`src/rtl/atc_runway_scheduler_pkg.sv`:
```
// ---------------------------------------------------------------------------
// atc_pkg
// Shared definitions for the runway scheduler:
//   - atc_state_e       : scheduler FSM states (IDLE, EVAL, HOLD)
//   - FUEL_* constants  : 2-bit fuel status codes carried on the request
//   - DEFAULT_*_HOLD    : default hold lengths in clock cycles
//   - helper functions  : fuel classification and an integer max used when
//                         sizing the hold timer
// ---------------------------------------------------------------------------
package atc_pkg;

    typedef enum logic [1:0] {
        ST_IDLE = 2'd0,
        ST_EVAL = 2'd1,
        ST_HOLD = 2'd2
    } atc_state_e;

    localparam logic [1:0] FUEL_NORMAL = 2'b00;
    localparam logic [1:0] FUEL_SHORT  = 2'b01;
    localparam logic [1:0] FUEL_ALT    = 2'b10;  // second encoding of "normal"
    localparam logic [1:0] FUEL_EXCESS = 2'b11;

    localparam int DEFAULT_WEATHER_HOLD = 12;
    localparam int DEFAULT_FUEL_HOLD    = 15;

    // A fuel shortage promotes the request to priority traffic.
    function automatic logic fuel_is_priority(input logic [1:0] f);
        logic p;
        case (f)
            FUEL_SHORT:                          p = 1'b1;
            FUEL_NORMAL, FUEL_ALT, FUEL_EXCESS:  p = 1'b0;
            default:                             p = 1'b0;
        endcase
        return p;
    endfunction

    // Excess fuel on a landing forces one burn-off hold before a grant.
    function automatic logic fuel_needs_hold(input logic [1:0] f);
        return (f == FUEL_EXCESS);
    endfunction

    function automatic int max_int(input int a, input int b);
        return (a > b) ? a : b;
    endfunction

endpackage

```
`src/rtl/atc_runway_scheduler_occupancy.sv`:
```
// ---------------------------------------------------------------------------
// runway_occupancy_timer
// Tracks how long one runway stays occupied after it has been granted.
// A load pulse (re)starts an OCCUPY_CYCLES down-counter; the runway reports
// busy for exactly OCCUPY_CYCLES cycles, starting in the cycle after the
// load edge.
// Ports:
//   clk_i   in   clock, rising edge
//   rst_i   in   asynchronous active-high reset (clears occupancy)
//   load_i  in   one-cycle pulse: runway granted on this edge
//   busy_o  out  runway currently occupied
// ---------------------------------------------------------------------------
module runway_occupancy_timer #(
    parameter  int OCCUPY_CYCLES = 8,
    localparam int CNT_W         = $clog2(OCCUPY_CYCLES + 1)
) (
    input  logic clk_i,
    input  logic rst_i,
    input  logic load_i,
    output logic busy_o
);

    logic [CNT_W-1:0] cnt_q;
    logic [CNT_W-1:0] cnt_d;

    always_comb begin
        cnt_d = cnt_q;
        if (load_i) begin
            cnt_d = CNT_W'(OCCUPY_CYCLES);
        end else if (cnt_q != '0) begin
            cnt_d = cnt_q - CNT_W'(1);
        end
    end

    always_ff @(posedge clk_i or posedge rst_i) begin
        if (rst_i) begin
            cnt_q <= '0;
        end else begin
            cnt_q <= cnt_d;
        end
    end

    assign busy_o = (cnt_q != '0);

endmodule

```
`src/rtl/atc_runway_scheduler.sv`:
```
// ---------------------------------------------------------------------------
// atc_runway_scheduler
// Accepts one landing/takeoff request at a time, applies priority and
// weather/fuel holds, and grants a free runway with a one-cycle pulse.
// Per-runway occupancy timers guarantee a runway is never double-granted.
//
// Handshake: a request transfers on a rising edge where req_valid and
// req_ready are both high. req_ready is high only in IDLE (and low while
// reset is asserted); the request fields are sampled on that edge only and
// may change freely afterwards. The grant is a single-cycle pulse with no
// back-pressure.
//
// Ports:
//   clk            in   clock, rising edge
//   reset          in   asynchronous active-high reset
//   req_valid      in   request present
//   req_ready      out  scheduler can accept a request (IDLE)
//   req_takeoff    in   0 = landing, 1 = takeoff
//   emergency      in   priority flag, latched at accept and watched live
//   weather_ok     in   live weather status, 1 = good
//   fuel           in   fuel status code (see atc_pkg), latched at accept
//   gate_number    in   departure gate, latched at accept
//   grant_valid    out  one-cycle grant pulse
//   grant_runway   out  granted runway index, valid with grant_valid
//   grant_takeoff  out  request type of the grant, valid with grant_valid
//   timer_active   out  a hold is in progress
//   timer_value    out  remaining hold cycles
//   runway_busy    out  per-runway occupancy
//   dbg_state      out  current FSM state (atc_state_e encoding)
// ---------------------------------------------------------------------------
module atc_runway_scheduler
    import atc_pkg::*;
#(
    parameter  int NUM_RUNWAYS   = 4,
    parameter  int GATE_W        = 3,
    parameter  int WEATHER_HOLD  = DEFAULT_WEATHER_HOLD,
    parameter  int FUEL_HOLD     = DEFAULT_FUEL_HOLD,
    parameter  int OCCUPY_CYCLES = 8,
    localparam int RW_W          = $clog2(NUM_RUNWAYS),
    localparam int TIMER_W       = $clog2(max_int(WEATHER_HOLD, FUEL_HOLD) + 1)
) (
    input  logic                   clk,
    input  logic                   reset,
    input  logic                   req_valid,
    output logic                   req_ready,
    input  logic                   req_takeoff,
    input  logic                   emergency,
    input  logic                   weather_ok,
    input  logic [1:0]             fuel,
    input  logic [GATE_W-1:0]      gate_number,
    output logic                   grant_valid,
    output logic [RW_W-1:0]        grant_runway,
    output logic                   grant_takeoff,
    output logic                   timer_active,
    output logic [TIMER_W-1:0]     timer_value,
    output logic [NUM_RUNWAYS-1:0] runway_busy,
    output logic [1:0]             dbg_state
);

    atc_state_e          state_q, state_d;

    logic                lat_takeoff_q;
    logic                lat_emerg_q;
    logic [1:0]          lat_fuel_q;
    logic [GATE_W-1:0]   lat_gate_q;
    logic                fuel_hold_done_q, fuel_hold_done_d;

    logic [TIMER_W-1:0]  timer_q, timer_d;

    logic                grant_valid_q, grant_valid_d;
    logic [RW_W-1:0]     grant_runway_q, grant_runway_d;
    logic                grant_takeoff_q;

    logic                accept;
    logic                priority_req;
    logic [NUM_RUNWAYS-1:0] busy;
    logic [NUM_RUNWAYS-1:0] load;

    // Candidate searches over the registered busy bits.
    logic                any_found;   // lowest free runway, including 0
    logic [RW_W-1:0]     any_idx;
    logic                alt_found;   // lowest free runway in 1..N-1
    logic [RW_W-1:0]     alt_idx;
    logic                pref_ok;     // gate-derived runway usable
    logic [RW_W-1:0]     pref_idx;

    assign priority_req = lat_emerg_q | emergency | fuel_is_priority(lat_fuel_q);

    always_comb begin
        any_found = 1'b0;
        any_idx   = '0;
        alt_found = 1'b0;
        alt_idx   = '0;
        pref_ok   = 1'b0;
        pref_idx  = '0;
        // Descending scans: the last hit is the lowest free index.
        for (int i = NUM_RUNWAYS - 1; i >= 0; i--) begin
            if (!busy[i]) begin
                any_found = 1'b1;
                any_idx   = RW_W'(i);
            end
        end
        for (int i = NUM_RUNWAYS - 1; i >= 1; i--) begin
            if (!busy[i]) begin
                alt_found = 1'b1;
                alt_idx   = RW_W'(i);
            end
        end
        // The top RW_W gate bits select the preferred runway. Runway 0 is
        // never a takeoff preference, and out-of-range indices never match.
        for (int i = 1; i < NUM_RUNWAYS; i++) begin
            if (((lat_gate_q >> (GATE_W - RW_W)) == GATE_W'(i)) && !busy[i]) begin
                pref_ok  = 1'b1;
                pref_idx = RW_W'(i);
            end
        end
    end

    always_comb begin
        state_d          = state_q;
        timer_d          = timer_q;
        fuel_hold_done_d = fuel_hold_done_q;
        grant_valid_d    = 1'b0;
        grant_runway_d   = '0;
        accept           = 1'b0;
        case (state_q)
            ST_IDLE: begin
                if (req_valid) begin
                    accept           = 1'b1;
                    fuel_hold_done_d = 1'b0;
                    state_d          = ST_EVAL;
                end
            end
            ST_EVAL: begin
                // First matching rule wins; a rule with no free candidate
                // leaves the FSM in EVAL to retry next cycle.
                if (priority_req) begin
                    if (any_found) begin
                        grant_valid_d  = 1'b1;
                        grant_runway_d = any_idx;
                    end
                end else if (!weather_ok) begin
                    state_d = ST_HOLD;
                    timer_d = TIMER_W'(WEATHER_HOLD);
                end else if (!lat_takeoff_q && fuel_needs_hold(lat_fuel_q) && !fuel_hold_done_q) begin
                    state_d          = ST_HOLD;
                    timer_d          = TIMER_W'(FUEL_HOLD);
                    fuel_hold_done_d = 1'b1;
                end else if (lat_takeoff_q) begin
                    if (pref_ok) begin
                        grant_valid_d  = 1'b1;
                        grant_runway_d = pref_idx;
                    end else if (alt_found) begin
                        grant_valid_d  = 1'b1;
                        grant_runway_d = alt_idx;
                    end
                end else if (alt_found) begin
                    grant_valid_d  = 1'b1;
                    grant_runway_d = alt_idx;
                end
                if (grant_valid_d) begin
                    state_d = ST_IDLE;
                end
            end
            ST_HOLD: begin
                // A live emergency cuts the hold short; otherwise the hold
                // ends on the edge where the timer steps 1 -> 0.
                if (emergency || (timer_q <= TIMER_W'(1))) begin
                    timer_d = '0;
                    state_d = ST_EVAL;
                end else begin
                    timer_d = timer_q - TIMER_W'(1);
                end
            end
            default: begin
                state_d = ST_IDLE;
                timer_d = '0;
            end
        endcase
    end

    always_ff @(posedge clk or posedge reset) begin
        if (reset) begin
            state_q          <= ST_IDLE;
            timer_q          <= '0;
            fuel_hold_done_q <= 1'b0;
            grant_valid_q    <= 1'b0;
            grant_runway_q   <= '0;
            grant_takeoff_q  <= 1'b0;
            lat_takeoff_q    <= 1'b0;
            lat_emerg_q      <= 1'b0;
            lat_fuel_q       <= '0;
            lat_gate_q       <= '0;
        end else begin
            state_q          <= state_d;
            timer_q          <= timer_d;
            fuel_hold_done_q <= fuel_hold_done_d;
            grant_valid_q    <= grant_valid_d;
            grant_runway_q   <= grant_runway_d;
            grant_takeoff_q  <= grant_valid_d & lat_takeoff_q;
            if (accept) begin
                lat_takeoff_q <= req_takeoff;
                lat_emerg_q   <= emergency;
                lat_fuel_q    <= fuel;
                lat_gate_q    <= gate_number;
            end
        end
    end

    // The grant edge also starts the runway's occupancy window, so the
    // runway reads busy in the same cycle grant_valid is high.
    for (genvar r = 0; r < NUM_RUNWAYS; r++) begin : g_runway
        assign load[r] = grant_valid_d && (grant_runway_d == RW_W'(r));
        runway_occupancy_timer #(
            .OCCUPY_CYCLES(OCCUPY_CYCLES)
        ) u_occ (
            .clk_i (clk),
            .rst_i (reset),
            .load_i(load[r]),
            .busy_o(busy[r])
        );
    end

    assign req_ready     = (state_q == ST_IDLE) && !reset;
    assign grant_valid   = grant_valid_q;
    assign grant_runway  = grant_runway_q;
    assign grant_takeoff = grant_takeoff_q;
    assign timer_active  = (state_q == ST_HOLD);
    assign timer_value   = timer_q;
    assign runway_busy   = busy;
    assign dbg_state     = state_q;

endmodule

```
`config.mk`:
```
export PLATFORM = asap7
export DESIGN_NAME = atc_runway_scheduler
export DESIGN_NICKNAME = d
export VERILOG_FILES = /design/src/rtl/atc_runway_scheduler_pkg.sv /design/src/rtl/atc_runway_scheduler_occupancy.sv /design/src/rtl/atc_runway_scheduler.sv
export SDC_FILE = /design/constraint.sdc
export NUM_CORES = 1
export LEC_CHECK = 0
export BUFFER_PORTS_ARGS = -buffer_cell BUFx4_ASAP7_75t_R
export CAP_MARGIN = 25
export CORE_ASPECT_RATIO = 0.75
export CORE_MARGIN = 1
export CORE_UTILIZATION = 55
export CORNER = TC
export CTS_CLUSTER_SIZE = 8
export DETAILED_ROUTE_END_ITERATION = 10
export PLACE_DENSITY = 0.82
export SKIP_LAST_GASP = 1
export SLEW_MARGIN = 20
export SYNTH_ARGS = -nofsm -noshare
export SYNTH_HDL_FRONTEND = slang
export SYNTH_SLANG_ARGS = --single-unit
export TNS_END_PERCENT = 100
```
`constraint.sdc`:
```
# times in ps, capacitances in fF
create_clock -name clk -period 400 [get_ports clk]
set_clock_uncertainty 20 [all_clocks]
set_input_delay 60 -clock clk [delete_from_list [all_inputs] [get_ports clk]]
set_output_delay 60 -clock clk [all_outputs]
set_load 1 [all_outputs]
```
`asap7_excerpts/config.mk`:
```
# Some lines of asap7/config.mk
# The design's config.mk overrides what is set with ?=.
export DONT_USE_CELLS          = *x1p*_ASAP7* *xp*_ASAP7*
export DONT_USE_CELLS          += SDF* ICG*
export IO_PLACER_H             ?= M4
export IO_PLACER_V             ?= M5
export PLACE_DENSITY ?= 0.60
export MIN_ROUTING_LAYER       ?= M2
export MIN_CLK_ROUTING_LAYER   ?= M4
export MAX_ROUTING_LAYER       ?= M7
```
`asap7_excerpts/tech.lef`:
```
# Some lines of asap7/lef/asap7_tech_1x_201209.lef
LAYER M1
  TYPE ROUTING ;
  DIRECTION VERTICAL ;
  PITCH 0.036 ;
  WIDTH 0.018 ;
END M1
LAYER M2
  TYPE ROUTING ;
  DIRECTION HORIZONTAL ;
  WIDTH 0.018 ;
  PITCH 0.045 0.036 ;
END M2
LAYER M3
  TYPE ROUTING ;
  DIRECTION VERTICAL ;
  PITCH 0.036 ;
  WIDTH 0.018 ;
END M3
LAYER M4
  TYPE ROUTING ;
  DIRECTION HORIZONTAL ;
  PITCH 0.048 ;
  WIDTH 0.024 ;
END M4
LAYER M5
  TYPE ROUTING ;
  DIRECTION VERTICAL ;
  PITCH 0.048 ;
  WIDTH 0.024 ;
END M5
LAYER M6
  TYPE ROUTING ;
  DIRECTION HORIZONTAL ;
  PITCH 0.064 ;
  WIDTH 0.032 ;
END M6
LAYER M7
  TYPE ROUTING ;
  DIRECTION VERTICAL ;
  PITCH 0.064 ;
  WIDTH 0.032 ;
  TYPE ROUTING ;
  DIRECTION VERTICAL ;
END M7
# Some lines of asap7/lef/asap7sc7p5t_28_R_1x_220121a.lef
SITE asap7sc7p5t
  CLASS CORE ;
  SIZE 0.054 BY 0.270 ;
END asap7sc7p5t
```
`asap7_excerpts/setRC.tcl`:
```
# Some lines of asap7/setRC.tcl
# kohm/um and fF/um, for estimates until the routed wires are extracted.
set_layer_rc -layer M2 -resistance 4.62311E-02 -capacitance 1.84542E-01
set_layer_rc -layer M3 -resistance 3.63251E-02 -capacitance 1.53955E-01
set_layer_rc -layer M4 -resistance 2.03083E-02 -capacitance 1.89434E-01
set_layer_rc -layer M5 -resistance 1.93005E-02 -capacitance 1.71593E-01
set_layer_rc -layer M6 -resistance 1.18619E-02 -capacitance 1.76146E-01
set_layer_rc -layer M7 -resistance 1.25311E-02 -capacitance 1.47030E-01
set_wire_rc -signal -resistance 3.23151E-02 -capacitance 1.73323E-01
set_wire_rc -clock -resistance 5.13971E-02 -capacitance 1.44549E-01
```
`asap7_excerpts/cells.lib`:
```
/* An excerpt, not the whole library; the values are those that the flow read. Cells: for some kinds
   of gate, the type with the most instances after synthesis (run 1). It also covers part of the
   worst setup path after synthesis (run 1). Some of that path's arcs have their delay table, in
   full. Where several tables fit an arc's edges, the slowest sets its delay; tables that set no
   delay on this path are left out. The other tables are samples, cut to their first index points.
   Units and nominal conditions, the same in each file, are given once. Everything else is left out.
   */
/* asap7/lib/NLDM/asap7sc7p5t_AO_RVT_TT_nldm_211120.lib.gz */
library (asap7sc7p5t_AO_RVT_TT_nldm_211120) {
  delay_model : table_lookup;
  capacitive_load_unit (1,ff);
  leakage_power_unit : "1pW";
  time_unit : "1ps";
  voltage_unit : "1V";
  nom_temperature : 25;
  nom_voltage : 0.7;
  operating_conditions (PVT_0P7V_25C) {
    process : 1;
    temperature : 25;
    voltage : 0.7;
  }
  lu_table_template (delay_template_7x7_x1) {
    variable_1 : input_net_transition;
    variable_2 : total_output_net_capacitance;
  }
  cell (AO32x2_ASAP7_75t_R) {
    area : 0.13122;
    pin (Y) {
      direction : output;
      function : "(A1 * A2 * A3) + (B1 * B2)";
      timing () {
        related_pin : "A1";
        timing_sense : positive_unate;
        timing_type : combinational;
        when : "(A2 * A3 * !B1 * !B2)";
        cell_rise (delay_template_7x7_x1) {
          index_1 ("5, 10, 20, 40, 80, 160, 320");
          index_2 ("1.44, 2.88, 5.76, 11.52, 23.04, 46.08, 92.16");
          values ( \
            "27.4495, 31.6032, 38.5441, 50.7883, 73.993, 119.716, 210.859", \
            "28.8371, 32.9917, 39.9273, 52.1712, 75.372, 121.101, 212.242", \
            "31.7439, 35.8959, 42.824, 55.0693, 78.2836, 124.016, 215.16", \
            "37.7623, 41.9037, 48.8373, 61.0882, 84.2998, 130.044, 221.178", \
            "46.5617, 50.7871, 57.8103, 70.2554, 93.541, 139.279, 230.428", \
            "58.2681, 62.6713, 69.5985, 82.11, 105.352, 151.406, 242.579", \
            "72.779, 77.6745, 85.0906, 97.5347, 120.668, 166.439, 257.945" \
          );
        }
      }
    }
    pin (A1) {
      direction : input;
      capacitance : 0.508399;
      rise_capacitance : 0.503929;
      fall_capacitance : 0.508399;
    }
    pin (A2) {
      direction : input;
      capacitance : 0.416656;
      rise_capacitance : 0.416656;
      fall_capacitance : 0.413414;
    }
    pin (A3) {
      direction : input;
      capacitance : 0.463995;
      rise_capacitance : 0.463995;
      fall_capacitance : 0.460589;
    }
    pin (B1) {
      direction : input;
      capacitance : 0.444464;
      rise_capacitance : 0.444464;
      fall_capacitance : 0.444424;
    }
    pin (B2) {
      direction : input;
      capacitance : 0.401344;
      rise_capacitance : 0.401344;
      fall_capacitance : 0.396223;
    }
  }
}
/* asap7/lib/NLDM/asap7sc7p5t_INVBUF_RVT_TT_nldm_220122.lib.gz */
library (asap7sc7p5t_INVBUF_RVT_TT_nldm_211120) {
  cell (INVx1_ASAP7_75t_R) {
    area : 0.04374;
    leakage_power () {
      value : 51.1588;
    }
    pin (Y) {
      direction : output;
      function : "!A";
    }
    pin (A) {
      direction : input;
      capacitance : 0.619928;
      rise_capacitance : 0.619928;
      fall_capacitance : 0.619647;
    }
  }
}
/* asap7/lib/NLDM/asap7sc7p5t_OA_RVT_TT_nldm_211120.lib.gz */
library (asap7sc7p5t_OA_RVT_TT_nldm_211120) {
  lu_table_template (delay_template_7x7_x1) {
    variable_1 : input_net_transition;
    variable_2 : total_output_net_capacitance;
  }
  cell (OA21x2_ASAP7_75t_R) {
    area : 0.10206;
    leakage_power () {
      value : 177.822;
    }
    pin (Y) {
      direction : output;
      function : "(A1 * B) + (A2 * B)";
      timing () {
        related_pin : "A2";
        timing_sense : positive_unate;
        timing_type : combinational;
        cell_rise (delay_template_7x7_x1) {
          index_1 ("5, 10, 20, 40, 80, 160, 320");
          index_2 ("1.44, 2.88, 5.76, 11.52, 23.04, 46.08, 92.16");
          values ( \
            "20.4887, 24.1613, 30.5242, 42.2934, 65.2524, 110.895, 202.052", \
            "21.9589, 25.6327, 31.9927, 43.7654, 66.7226, 112.372, 203.535", \
            "25.0815, 28.7889, 35.1427, 46.9353, 69.8954, 115.543, 206.698", \
            "30.4579, 34.2161, 40.6171, 52.3912, 75.3931, 120.895, 212.078", \
            "37.5219, 41.3087, 47.7612, 59.6693, 82.7728, 128.479, 219.645", \
            "46.9983, 50.9958, 57.5729, 69.4294, 92.5003, 138.457, 229.699", \
            "59.203, 63.6629, 70.8794, 82.654, 105.725, 151.373, 243.092" \
          );
        }
      }
    }
    pin (A1) {
      direction : input;
      capacitance : 0.554684;
      rise_capacitance : 0.547145;
      fall_capacitance : 0.554684;
    }
    pin (A2) {
      direction : input;
      capacitance : 0.584891;
      rise_capacitance : 0.583924;
      fall_capacitance : 0.584891;
    }
    pin (B) {
      direction : input;
      capacitance : 0.572654;
      rise_capacitance : 0.572654;
      fall_capacitance : 0.565111;
    }
  }
}
/* asap7/lib/NLDM/asap7sc7p5t_SEQ_RVT_TT_nldm_220123.lib */
library (asap7sc7p5t_SEQ_RVT_TT_nldm_220123) {
  power_lut_template (passive_power_template_7x1) {
    variable_1 : input_transition_time;
  }
  cell (DFFASRHQNx1_ASAP7_75t_R) {
    area : 0.37908;
    leakage_power () {
      value : 288.555;
    }
    pin (QN) {
      direction : output;
      function : "IQN";
    }
    pin (CLK) {
      direction : input;
      capacitance : 0.462899;
      rise_capacitance : 0.462899;
      fall_capacitance : 0.461096;
      internal_power () {
        when : "(!D * !RESETN * !SETN * !QN)";
        rise_power (passive_power_template_7x1) {
          index_1 ("5, 10, 20");
          values ( \
            "0.267014, 0.264108, 0.259228" \
          );
        }
      }
    }
    pin (D) {
      direction : input;
      capacitance : 0.561679;
      rise_capacitance : 0.561679;
      fall_capacitance : 0.558755;
    }
    pin (RESETN) {
      direction : input;
      capacitance : 0.73979;
      rise_capacitance : 0.73979;
      fall_capacitance : 0.737324;
    }
    pin (SETN) {
      direction : input;
      capacitance : 1.07945;
      rise_capacitance : 1.07724;
      fall_capacitance : 1.07945;
    }
    ff (IQN,IQNN) {
      clear : "!SETN";
      clocked_on : "CLK";
      next_state : "!D";
      preset : "!RESETN";
    }
  }
}
/* asap7/lib/NLDM/asap7sc7p5t_SIMPLE_RVT_TT_nldm_211120.lib.gz */
library (asap7sc7p5t_SIMPLE_RVT_TT_nldm_211120) {
  lu_table_template (delay_template_7x7_x1) {
    variable_1 : input_net_transition;
    variable_2 : total_output_net_capacitance;
  }
  cell (AND4x1_ASAP7_75t_R) {
    area : 0.10206;
    pin (Y) {
      direction : output;
      function : "(A * B * C * D)";
      timing () {
        related_pin : "D";
        timing_sense : positive_unate;
        timing_type : combinational;
        cell_rise (delay_template_7x7_x1) {
          index_1 ("5, 10, 20, 40, 80, 160, 320");
          index_2 ("0.72, 1.44, 2.88, 5.76, 11.52, 23.04, 46.08");
          values ( \
            "29.5886, 33.749, 40.7354, 53.0173, 76.1411, 121.677, 212.504", \
            "30.4969, 34.6569, 41.6379, 53.9234, 77.0467, 122.586, 213.414", \
            "32.0554, 36.2086, 43.1849, 55.4628, 78.6047, 124.145, 214.974", \
            "34.6562, 38.8643, 45.865, 58.1706, 81.3226, 126.866, 217.701", \
            "38.5655, 42.8539, 50.0161, 62.5208, 85.8363, 131.424, 222.226", \
            "44.3207, 48.7929, 56.1568, 68.806, 92.2608, 138.17, 229.015", \
            "52.2976, 57.1565, 64.9363, 77.9742, 101.703, 147.589, 238.849" \
          );
        }
      }
    }
    pin (A) {
      direction : input;
      capacitance : 0.59462;
      rise_capacitance : 0.593463;
      fall_capacitance : 0.59462;
    }
    pin (B) {
      direction : input;
      capacitance : 0.552521;
      rise_capacitance : 0.552521;
      fall_capacitance : 0.541169;
    }
    pin (C) {
      direction : input;
      capacitance : 0.549304;
      rise_capacitance : 0.549304;
      fall_capacitance : 0.53609;
    }
    pin (D) {
      direction : input;
      capacitance : 0.567779;
      rise_capacitance : 0.567779;
      fall_capacitance : 0.554802;
    }
  }
}
```
# --- Yosys cells after proc, flatten, opt, wreduce, memory -nomap -nowiden ---
# Index checks and enable logic that the tools add are counted.
# W data, S select, Z words.
word_totals:
  regBits: 34
  output_inout_bits: 16
  elab_cells: 135
classes:
  addsub: 5
  magnitude_cmp: 1
  n_eq_ne: 19
  muxes: 59
  n_bitwise: 4
  n_reduce_logical: 33
op_table:
  columns: ["op", "n"]
  rows:
  - ["$mux W4", 12]
  - ["$mux W2", 20]
  - ["$mux W1", 23]
  - ["$sub A4 B1 Y4 const B", 5]
  - ["$reduce_bool A4 Y1", 4]
  - ["$eq A2 B2 Y1 const B", 7]
  - ["$pmux W4 S3", 1]
  - ["$logic_and A1 B1 Y1", 10]
  - ["$reduce_bool A2 Y1", 5]
  - ["$eq A2 B1 Y1 const B", 4]
  - ["$ne A2 B2 Y1 const B", 4]
  - ["$logic_not A1 Y1", 6]
  - ["$logic_not A2 Y1", 3]
  - ["$ne A3 B3 Y1 const B", 2]
  - ["$pmux W2 S3", 1]
  - ["$reduce_and A5 Y1", 1]
  - ["$le A4 B1 Y1 const B", 1]
  - ["$ne A4 B4 Y1 const B", 1]
  - ["$pmux W1 S2", 2]
  - ["$reduce_and A4 Y1", 1]
  - ["$reduce_and A3 Y1", 1]
  - ["$reduce_or A3 Y1", 1]
  - ["$ne A2 B1 Y1 const B", 1]
  - ["$or A1 B1 Y1", 2]
  - ["other kinds (3)", 3]

# --- Depth between registers and ports, before layout ---
# Gate-level depths: netlist (run 1).
depth:
  word_depth: 15
  ltp_mapped: 6
  ltp_nobuf: 6

# --- Cells and area by module ---
# A second synthesis (run 1) with hierarchy kept.
unflattened:
  hier_cells: 207
  area_unflattened_um2: 27.600
modules_own_cells:
  columns: ["mod", "instances", "cells_each", "area_each_um2"]
  rows:
  - ["atc_runway_scheduler", 1, 119, 15.528]
  - ["runway_occupancy_timer", 4, 22, 3.018]

# --- Least setup slack after synthesis (run 1) ---
# Ideal clock, no wire load.
synth_timing:
  path_type: "register to register"
  startpoint: "register g_runway[2].u_occ.cnt_q[0]"
  endpoint: "register g_runway[0].u_occ.cnt_q[3]"
  arrival_time_ps: 262.7
  t_required_ps: 359.2
  path_slack_ps: 96.5
  path_stages_with_launch: 7
  n_path_buf: 0
  period_less_slack_ps: 303.5
  path_cell_list: "DFFASRHQNx1 AND4x2 AND4x1 OA21x2 OA222x2 OA21x2 AO32x2"
synth_via:
  elab_chain_cells: 14
synth_rtl:
  columns: ["element", "line", "text"]
  rows:
  - ["from (decl)", "atc_runway_scheduler_occupancy.sv:23", "logic [CNT_W-1:0] cnt_q;"]
  - ["from (signal assigned)", "atc_runway_scheduler_occupancy.sv:39", "cnt_q <= cnt_d;"]
  - ["$reduce_bool A4 Y1 *", "atc_runway_scheduler_occupancy.sv:43", "assign busy_o = (cnt_q != '0);"]
  - ["$logic_not A1 Y1", "atc_runway_scheduler.sv:112", "if (((lat_gate_q >> (GATE_W - RW_W)) == GATE_W'(i)) && !busy[i]) begin"]
  - ["$logic_and A1 B1 Y1", "atc_runway_scheduler.sv:112", null]
  - ["$mux W1 / $mux W2 (equally long branches) (2 in series)", "atc_runway_scheduler.sv:112", null]
  - ["$mux W1 / $mux W2 (equally long branches)", "atc_runway_scheduler.sv:150", "if (pref_ok) begin"]
  - ["$mux W1 / $mux W2 (equally long branches)", "atc_runway_scheduler.sv:149", "end else if (lat_takeoff_q) begin"]
  - ["$mux W1 / $mux W2 (equally long branches)", "atc_runway_scheduler.sv:145", "end else if (!lat_takeoff_q && fuel_needs_hold(lat_fuel_q) && !fuel_hold_done_q) begin"]
  - ["$mux W1 / $mux W2 (equally long branches)", "atc_runway_scheduler.sv:142", "end else if (!weather_ok) begin"]
  - ["$mux W1 / $mux W2 (equally long branches)", "atc_runway_scheduler.sv:137", "if (priority_req) begin"]
  - ["$mux W1 / $mux W2 (equally long branches)", "atc_runway_scheduler.sv:126", "case (state_q)"]
  - ["$mux W1 / $logic_not A2 Y1 (equally long branches)", "atc_runway_scheduler.sv:126, atc_runway_scheduler.sv:213", null]
  - ["$logic_and A1 B1 Y1 *", "atc_runway_scheduler.sv:213", "assign load[r] = grant_valid_d && (grant_runway_d == RW_W'(r));"]
  - ["$mux W4 / $reduce_bool A2 Y1 (equally long branches)", null, null]
  - ["to (signal assigned)", "atc_runway_scheduler_occupancy.sv:39", null]
  - ["to (decl)", "atc_runway_scheduler_occupancy.sv:23", null]
# Every way passes the cells marked *; elsewhere a longest branch is shown, timed or not. The select of a mux whose other input is x is not followed.
# A chain may end at the register's enable or synchronous reset.

# --- Worst setup path in the final report (run 1) ---
layout_timing:
  startpoint: "register g_runway[2].u_occ.cnt_q[0]"
  endpoint: "output port runway_busy[2]"
layout_via:
  elab_chain_cells: 1
layout_rtl:
  columns: ["element", "line", "text"]
  rows:
  - ["$reduce_bool A4 Y1", "atc_runway_scheduler_occupancy.sv:43", null]
  - ["to (decl)", "atc_runway_scheduler.sv:56", "output logic [NUM_RUNWAYS-1:0] runway_busy,"]
# Every way passes these cells.

# --- Use of the excerpt's cells after synthesis (run 1) ---
synth_cell_usage:
  columns: ["cell_type", "n", "area_um2"]
  rows:
  - ["DFFASRHQNx1", 33, 12.510]
  - ["INVx1", 31, 1.356]
  - ["OA21x2", 18, 1.837]
  - ["AND4x1", 4, 0.408]
  - ["AO32x2", 1, 0.131]
  - ["types not in the excerpt (30)", 99, 9.871]
  - ["all cells", 186, 26.113]

# --- Slew, load and delay along the worst setup path after synthesis (run 1) ---
# Ideal clock, no wire load.
synth_launch:
  path_type: "register to register"
  launch_clock_arrival_ps: 0.0
synth_arcs:
  columns: ["cell_type", "arc", "edges", "input_transition_ps", "load_fF", "cell_delay_ps"]
  rows:
  - ["DFFASRHQNx1", "CLK to QN", "rise to rise", 0.0, 4.20, 69.7]
  - ["AND4x2", "A to Y", "rise to rise", 50.3, 4.23, 52.8]
  - ["AND4x1", "D to Y", "rise to rise", 29.7, 0.57, 32.5]
  - ["OA21x2", "B to Y", "rise to rise", 14.2, 0.55, 21.6]
  - ["OA222x2", "C1 to Y", "rise to rise", 8.5, 1.54, 35.0]
  - ["OA21x2", "A2 to Y", "rise to rise", 16.2, 1.48, 24.0]
  - ["AO32x2", "A1 to Y", "rise to rise", 12.4, 0.56, 27.0]
synth_capture:
  arrival_time_ps: 262.7
  t_required_ps: 359.2
  path_slack_ps: 96.5

==> flow_summary.toml, run 1 <==
[drt]
wl_per_cell_um = 1.55
drc = 0
drtIter0Drc = 33
vias_per_cell = 6.33
ant_nets = 0
wirelength_um = 445
dr.pass1.iters = 4
vias = 1822

[cts]
cts-root-buf = "BUFx2"
clk_latency_ps = 52
clock-sinks = 33
cts_made_buffers = 5
cts_setup_buffers = 0
htreeDepth = 2
clock_path_buffers = 2
cts_resized = 0
clk_pin_slew_worst_paths_ps = 32
hold_buffers = 0
cts_tree = "built"

[global_routing]
grt_max_degree = 22
overflow = 0
grt_pass1_vias = 1723
grt_pass1_wl_um = 762
grtUsageTotal = 0.0759

[worst_setup_path]
cpMaxStageDelayCell = "DFFASRHQNx1"
crit_required_ps = 320
reg2reg_from = "g_runway[2].u_occ.cnt_q[0]"
endpoint_kind = "primary output"
critPathCapture = "runway_busy[2]"
crit_buf_inv = 2
crit_path_max_fanout = 6
r2r-end = "g_runway[0].u_occ.cnt_q[3]"
crit_arrival_ps = 246
critPathLaunch = "g_runway[2].u_occ.cnt_q[0]"
start_kind = "flip-flop"
crit_family = "flip-flops"
cp_cell_sequence = "AND4x2 -> INVx1 -> BUFx4"
reg2reg_setup_slack_ps = 80
crit_cells = 3
slowest_delay_ps = 82
reg2regPathDepth = 6
path_class = "flip-flop to primary output"

[status]
status = "finished, final reports clean"

[timing]
rsz0062_at_grt = "no"
tns_ps = 0
period_minus_slack_ps = 326
slew_violations = 0
tightest_slew_ps = 105
finalSetupViolCount = 0
final-hold-violation-count = 0
max-slew-margin-rel = 0.673
fmaxAchievable_mhz = 3070
finalCritPeriodShare = 0.815

[finish]
nFillCells = 240
area_growth_pct = 21.7
nets = 256
fin_util = 0.711
mostFrequentLayoutCells = "DFFASRHQNx1, TIEHIx1, INVx1"
drive_above_1_share = 0.358
diodes = 0

[power_and_ir_drop]
p_leak_nw = 21.5
switching_power_mw = 0.224
combPwrFrac = 0.539
peakVddDrop_v = 0.00513
pwr-share-clk = 0.116
p_int_mw = 0.366
pwr-share-seq = 0.346
power.density_nw_per_um2 = 18600
swShare = 0.379

[floorplan]
die_area_um2 = 79.3
chipWidth_um = 9.96
pin_count = 27
coreArea_um2 = 44.7
rows = 21
start_util = 0.584
die_h_um = 7.97

[place]
place.gp.congestion = 0.512
port_buffers = 25
post-dp-hpwl_um = 342

[yosys]
synth_warnings = 1
synth_area_leaders = "DFFASRHQNx1, OA21x2, INVx1, AO21x1, AND2x2"
async_flop_share = 1.00
synth_flop_cell = "DFFASRHQNx1"
syn_avg_cell_area_um2 = 0.140
synth-seq-area-share = 0.479
syn_area_um2 = 26.1
yosys.area.top_type = "DFFASRHQNx1"
synth.ff_latch_count = 33
netlist_instances = 186
synth.distinct_cells = 35
yosysTopAreaCellShare = 0.479

[flow_run]
drv_cap = 0

[min_path]
hold_path_class = "input pin to flip-flop"
## per-layer routing
metal	share of wire	global-route usage	vias to the layer above	wire (um)
M1	-	-	714	-
M4	0.11	0.0292	23	47
M5	0.040	0.0247	0	18
M2	0.38	0.178	983	170
M7	0	0	-	0
M6	0	0	0	0
M3	0.47	0.141	102	208
## registers in the layout, indices dropped and copies added, names as in the netlist
| register | cells |
|---|---|
| lat_emerg_q | 1 |
| grant_runway | 2 |
| lat_fuel_q | 2 |
| fuel_hold_done_q | 1 |
| lat_gate_q | 2 |
| lat_takeoff_q | 1 |
| g_runway.u_occ.cnt_q | 16 |
| timer_value | 4 |
| grant_takeoff | 1 |
| dbg_state | 2 |
| grant_valid | 1 |
## Yosys cell counts, types with 4 or more instances
cell type and n:
AND4x1 4, AND2x2 12, NAND2x1 6, AND3x1 8, INVx1 31, AO21x1 15, NOR2x1 8, OAI21x1 4
DFFASRHQNx1 33, BUFx2 6, OA21x2 18, OR2x2 6, OR3x1 4
## power groups by stage
stage / logic (mW) / clock network [mW] / registers [mW]
4_1_cts: 0.319 / 0.0688 / 0.204
2_1_floorplan: 0.268 / 0 / 0.199
3_5_place_dp: 0.318 / 0 / 0.207
6_report: 0.318 / 0.0683 / 0.204
5_1_grt: 0.334 / 0.0721 / 0.208
3_3_place_gp: 0.315 / 0 / 0.205
## kinds of logic (layout without fill, tap and decap cells)
| logic type | after synthesis | count (layout) | synth area share |
|---|---|---|---|
| compound gates | 54 | 54 | 0.231 |
| xor+xnor | 2 | 2 | 0.0123 |
| buf+inv | 39 | 67 | 0.0737 |
| flops | 33 | 33 | 0.479 |
| other cells | 1 | 33 | 0.00168 |
| simple gates | 57 | 57 | 0.203 |
## worst register-to-register path, delay by kind of cell (launching register included)
kind             cells  stage delay, ps
AND/OR/NAND/NOR      2              93
AO/OA/AOI/OAI        4             110
flip-flops           1              82
## per-stage QoR
stage	instances	instance area, um^2	hold slack [ps]	setup slack (ps)	power, mW
4_1_cts	288	31.8	11.8	72.8	0.591
3_5_place_dp	280	30.9	41.5	83.1	0.525
5_1_grt	288	31.8	9.07	62.8	0.614
3_3_place_gp	280	30.9	41.2	86.5	0.520
6_report	288	31.8	12.4	74.1	0.590
2_1_floorplan	218	27.5	38.6	96.5	0.467
## final cells by class
type	count	area, um^2	share of cell area
multi-input combinational	113	11.6	0.366
inverter	33	1.49	0.0468
tie	33	1.44	0.0454
timing repair buffer	26	2.64	0.0830
tap	42	1.22	0.0385
sequential	33	12.5	0.394
clock buffer	8	0.846	0.0266
## how the worst min path moves through the flow
stage | from | end | slack [ps] | cells after the start
after floorplan | g_runway[2].u_occ.cnt_q[3] | g_runway[2].u_occ.cnt_q[3] | 39 | 1
after global routing | gate_number[1] | lat_gate_q[1] | 9 | 2
after detailed placement | g_runway[2].u_occ.cnt_q[3] | g_runway[2].u_occ.cnt_q[3] | 41 | 1
final | gate_number[1] | lat_gate_q[1] | 12 | 2
after CTS | gate_number[1] | lat_gate_q[1] | 12 | 2
after global placement | g_runway[2].u_occ.cnt_q[3] | g_runway[2].u_occ.cnt_q[3] | 41 | 1
Power figures use the tool's default switching activity.
==> run 2: changes to the inputs <==
==> constraint.sdc (replaced) <==
# times in ps, capacitances in fF
create_clock -name clk -period 340 [get_ports clk]
set_clock_uncertainty 20 [all_clocks]
set_input_delay 51 -clock clk [delete_from_list [all_inputs] [get_ports clk]]
set_output_delay 51 -clock clk [all_outputs]
set_load 1 [all_outputs]
==> flow_summary.toml, run 2 (synthesis results as in run 1) <==
[worst_setup_path]
path_class = "flip-flop to flip-flop"
crit_required_ps = 353
crit_path_max_fanout = 6
reg2reg_setup_slack_ps = 30
reg2reg_from = "g_runway[2].u_occ.cnt_q[2]"
start_kind = "flip-flop"
r2r-end = "g_runway[0].u_occ.cnt_q[3]"
endpoint_kind = "flip-flop"
crit_arrival_ps = 323
reg2regPathDepth = 6

[cts]
clock-sinks = 33
cts_resized = 0
cts_tree = "built"
clk_pin_slew_worst_paths_ps = 28
cts_made_buffers = 5
hold_buffers = 0
clk_latency_ps = 50
htreeDepth = 2
cts_setup_buffers = 0
clock_path_buffers = 2
cts-root-buf = "BUFx2"

[finish]
diodes = 0
mostFrequentLayoutCells = "DFFASRHQNx1, TIEHIx1, INVx1"
largest_reg_flops = 16
area_growth_pct = 22.1
fin_util = 0.713
nets = 260
drive_above_1_share = 0.368
top_register = "g_runway.u_occ.cnt_q"

[drt]
wirelength_um = 439
drc = 0
wl_per_cell_um = 1.50
ant_nets = 0
drtIter0Drc = 22
vias = 1811
vias_per_cell = 6.20
dr.pass1.iters = 3

[timing]
final-hold-violation-count = 0
fin_hold_ws_ps = 6.63
max-slew-margin-rel = 0.698
tightest_slew_ps = 96.8
finalCritPeriodShare = 0.912
slew_violations = 0
rsz0062_at_grt = "no"
finalSetupViolCount = 0
period_minus_slack_ps = 310
tns_ps = 0
fmaxAchievable_mhz = 3230

[min_path]
hp-start = "req_takeoff"
min_to = "lat_takeoff_q"
hold_depth = 2
hold_path_class = "input pin to flip-flop"

[global_routing]
grt_pass1_vias = 1641
grtUsageTotal = 0.0726
overflow = 0
grt_pass1_wl_um = 736
grt_max_degree = 34

[floorplan]
coreArea_um2 = 44.7
start_util = 0.584
die_area_um2 = 79.3
chipWidth_um = 9.96
rows = 21
pin_count = 27
die_h_um = 7.97

[status]
status = "finished, final reports clean"

[place]
place.gp.congestion = 0.522
port_buffers = 25
post-dp-hpwl_um = 342

[power_and_ir_drop]
p_leak_nw = 21.4
peakVddDrop_v = 0.00614
power.density_nw_per_um2 = 21400

[flow_run]
drv_cap = 0
[run 2: cell types whose count changed in the layout (fill, tap and decap cells not counted)]
cell | previous run | this run
BUFx10 | 2 | 0
BUFx2 | 6 | 8
BUFx3 | 1 | 5
[run 2: cell type report]
type | instances | area (um^2)
fill | 261 | 12.8
tap | 42 | 1.22
inverter | 33 | 1.49
multi-input combinational | 113 | 11.6
timing repair buffer | 30 | 2.99
tie | 33 | 1.44
clock buffer | 8 | 0.583
sequential | 33 | 12.5
[run 2: worst max-delay path by stage]
stage | startpoint | end | slack [ps] | depth (start not counted)
floorplan | g_runway[2].u_occ.cnt_q[0] | g_runway[0].u_occ.cnt_q[3] | 36 | 6
global placement | g_runway[2].u_occ.cnt_q[2] | g_runway[0].u_occ.cnt_q[3] | 37 | 6
detailed placement | g_runway[2].u_occ.cnt_q[2] | g_runway[0].u_occ.cnt_q[3] | 35 | 6
CTS | g_runway[2].u_occ.cnt_q[2] | g_runway[0].u_occ.cnt_q[3] | 31 | 6
global route | g_runway[2].u_occ.cnt_q[2] | g_runway[0].u_occ.cnt_q[3] | 23 | 6
finish | g_runway[2].u_occ.cnt_q[2] | g_runway[0].u_occ.cnt_q[3] | 30 | 6
[run 2: critical path: stages (launching register included)]
cell,delay (ps)
DFFASRHQNx1,75
AND4x2,53
AND4x1,33
OA21x2,22
OA222x2,36
OA21x2,25
AO32x2,28
[run 2: per-layer routing]
metal	vias to the layer above	wire length, um	track usage
M1	722	-	-
M2	969	167	0.170
M3	100	206	0.137
M4	20	49	0.0308
M5	0	16	0.0189
M6	0	0	0
M7	-	0	0
[run 2: where the power goes]
group | switching, mW | total (mW) | internal, mW | leakage, nW
clock network | 0.0349 | 0.0584 | 0.0235 | 0.546
logic | 0.180 | 0.394 | 0.214 | 15.3
registers | 0.0469 | 0.231 | 0.184 | 5.60
total | 0.262 | 0.683 | 0.421 | 21.4
[run 2: stage by stage]
| stage | std cells | instance area [um^2] | setup WS, ps | power (mW) |
|---|---|---|---|---|
| final | 292 | 31.9 | 30.1 | 0.683 |
| after global routing | 292 | 31.9 | 23.3 | 0.709 |
| after CTS | 292 | 31.9 | 30.9 | 0.685 |
| after detailed placement | 284 | 31.3 | 34.9 | 0.628 |
| after global placement | 284 | 31.3 | 37.2 | 0.623 |
| after floorplan | 218 | 27.5 | 36.5 | 0.550 |
==> run 3: changes to the inputs <==
--- a/config.mk
+++ b/config.mk
@@ -9,12 +9,11 @@
 export CAP_MARGIN = 25
 export CORE_ASPECT_RATIO = 0.75
 export CORE_MARGIN = 1
-export CORE_UTILIZATION = 55
+export CORE_UTILIZATION = 52
 export CORNER = TC
 export CTS_CLUSTER_SIZE = 8
 export DETAILED_ROUTE_END_ITERATION = 10
-export PLACE_DENSITY = 0.82
-export SKIP_LAST_GASP = 1
+export PLACE_DENSITY = 0.81
 export SLEW_MARGIN = 20
 export SYNTH_ARGS = -nofsm -noshare
 export SYNTH_HDL_FRONTEND = slang
==> constraint.sdc (replaced) <==
# times in ps, capacitances in fF
create_clock -name clk -period 280 [get_ports clk]
set_clock_uncertainty 20 [all_clocks]
set_input_delay 42 -clock clk [delete_from_list [all_inputs] [get_ports clk]]
set_output_delay 42 -clock clk [all_outputs]
set_load 1 [all_outputs]
==> flow_summary.toml, run 3 (synthesis results as in run 1) <==
[status]
status = "finished with violations"
failed_checks = "negative setup slack"

[drt]
vias = 2014
wl_m3_um = 229
wirelength_um = 478
m2Wirelength_um = 185
drc = 0
vias_per_cell = 6.01
wl_per_cell_um = 1.43
dr.pass1.iters = 2
drtIter0Drc = 70
ant_nets = 0
wl_m4_um = 49

[floorplan]
chipWidth_um = 10.2
rows = 22
die_area_um2 = 82.9
pin_count = 27
start_util = 0.539
die_h_um = 8.14
coreArea_um2 = 48.4

[power_and_ir_drop]
p_leak_nw = 27.6
p_int_mw = 0.633
combPwrFrac = 0.633
power.density_nw_per_um2 = 27300
swShare = 0.356
pwr-share-seq = 0.268
peakVddDrop_v = 0.00952
switching_power_mw = 0.350
pwr-share-clk = 0.099

[timing]
setup_ws_ps = -5.04
final-hold-violation-count = 0
finalSetupViolCount = 5
max-slew-margin-rel = 0.696
tightest_slew_ps = 97.2
finalCritPeriodShare = 1.02
fmaxAchievable_mhz = 3510
slew_violations = 0
period_minus_slack_ps = 285
rsz0062_at_grt = "yes"

[global_routing]
grt_max_degree = 34
grt_pass1_wl_um = 827
overflow = 0
grt_pass1_vias = 1855
grtUsageTotal = 0.0773

[worst_setup_path]
endpoint_kind = "flip-flop"
crit_required_ps = 298
crit_path_max_fanout = 4
path_class = "flip-flop to flip-flop"
crit_arrival_ps = 303
start_kind = "flip-flop"

[finish]
mostFrequentLayoutCells = "BUFx3, DFFASRHQNx1, TIEHIx1"
diodes = 0
area_growth_pct = 37.8
nets = 301
largest_reg_flops = 16
final_common_cell = "BUFx3"
nFillCells = 243
fin_util = 0.743
drive_above_1_share = 0.467
top_register = "g_runway.u_occ.cnt_q"

[cts]
cts-root-buf = "BUFx2"
clock-sinks = 33
clk_pin_slew_worst_paths_ps = 33
clk_latency_ps = 51
cts_made_buffers = 5
clock_path_buffers = 2
cts_tree = "built"
htreeDepth = 2

[place]
post-dp-hpwl_um = 356
place.gp.congestion = 0.535
port_buffers = 25
post-place-ws_ps = -20.5

[min_path]
hold_path_class = "input pin to flip-flop"

[flow_run]
drv_cap = 0
run 3: changes by cell type in the layout (fill, tap and decap cells not counted), moves of 2 or more:
cell / previous run / this run
BUFx3: 5 / 38
INVx1: 31 / 29
BUFx4: 25 / 23
BUFx10: 0 / 2
BUFx6f: 0 / 3
BUFx2: 8 / 12
run 3: power by group through the flow:
stage / Sequential (mW) / Clock, mW / Combinational, mW
finish: 0.264 / 0.0972 / 0.622
detailed placement: 0.270 / 0 / 0.560
global route: 0.268 / 0.101 / 0.651
CTS: 0.263 / 0.0982 / 0.600
floorplan: 0.284 / 0 / 0.384
global placement: 0.269 / 0 / 0.555
run 3: layout make-up:
type,instances,area [um^2],area share
flip-flops and latches,33,12.5,0.348
inverters,33,1.53,0.0425
well taps,44,1.28,0.0357
tie cells,33,1.44,0.0401
repair buffers,71,6.66,0.185
clock buffers,8,0.846,0.0235
multi-input cells,113,11.7,0.325
run 3: critical path: stages (launching register included):
cell and delay, ps:
DFFASRHQNx1 66, AND4x2 44, AND4x1 32, OA21x2 22, OA222x2 36, OA21x2 24, AO32x2 27
run 3: metal layers:
metal,share of wire,GRT usage
M7,0,0
M6,0,0
M5,0.027,0.0165
M4,0.10,0.0326
M3,0.48,0.149
M2,0.39,0.182
run 3: path summary, 6_finish.rpt:
kind | start | end | slack, ps | cells after the start
setup / recovery | g_runway[2].u_occ.cnt_q[3] | g_runway[0].u_occ.cnt_q[3] | -5 | 6
hold / removal | req_valid | dbg_state[0] | 11 | 3
setup reg to reg | g_runway[2].u_occ.cnt_q[3] | g_runway[0].u_occ.cnt_q[3] | -5 | 6
hold reg to reg | g_runway[3].u_occ.cnt_q[3] | g_runway[3].u_occ.cnt_q[3] | 50 | 2
max in group asynchronous | reset | g_runway[1].u_occ.cnt_q[3] | 197 | 3
min in group asynchronous | reset | g_runway[0].u_occ.cnt_q[3] | 11 | 3
run 3: timing repair:
action                                 in CTS  in global routing
pin swaps                                   7                  6
setup buffers                               8                  5
hold buffers                                5                  1
gates resized for setup                     6                  4
setup endpoints to repair                  12                 11
endpoints found under the hold margin       5                  1
run 3: metrics by stage:
| stage | TNS [ps] | power (mW) | instance area, um^2 | cells | hold slack [ps] |
|---|---|---|---|---|---|
| global route | -47.7 | 1.02 | 36.0 | 335 | 10.5 |
| CTS | -8.56 | 0.961 | 35.4 | 329 | 0.971 |
| global placement | -23.4 | 0.824 | 33.3 | 308 | 51.0 |
| detailed placement | -33.6 | 0.830 | 33.3 | 308 | 51.8 |
| finish | -11.4 | 0.983 | 36.0 | 335 | 11.1 |
| floorplan | -41.8 | 0.668 | 27.5 | 218 | 32.7 |
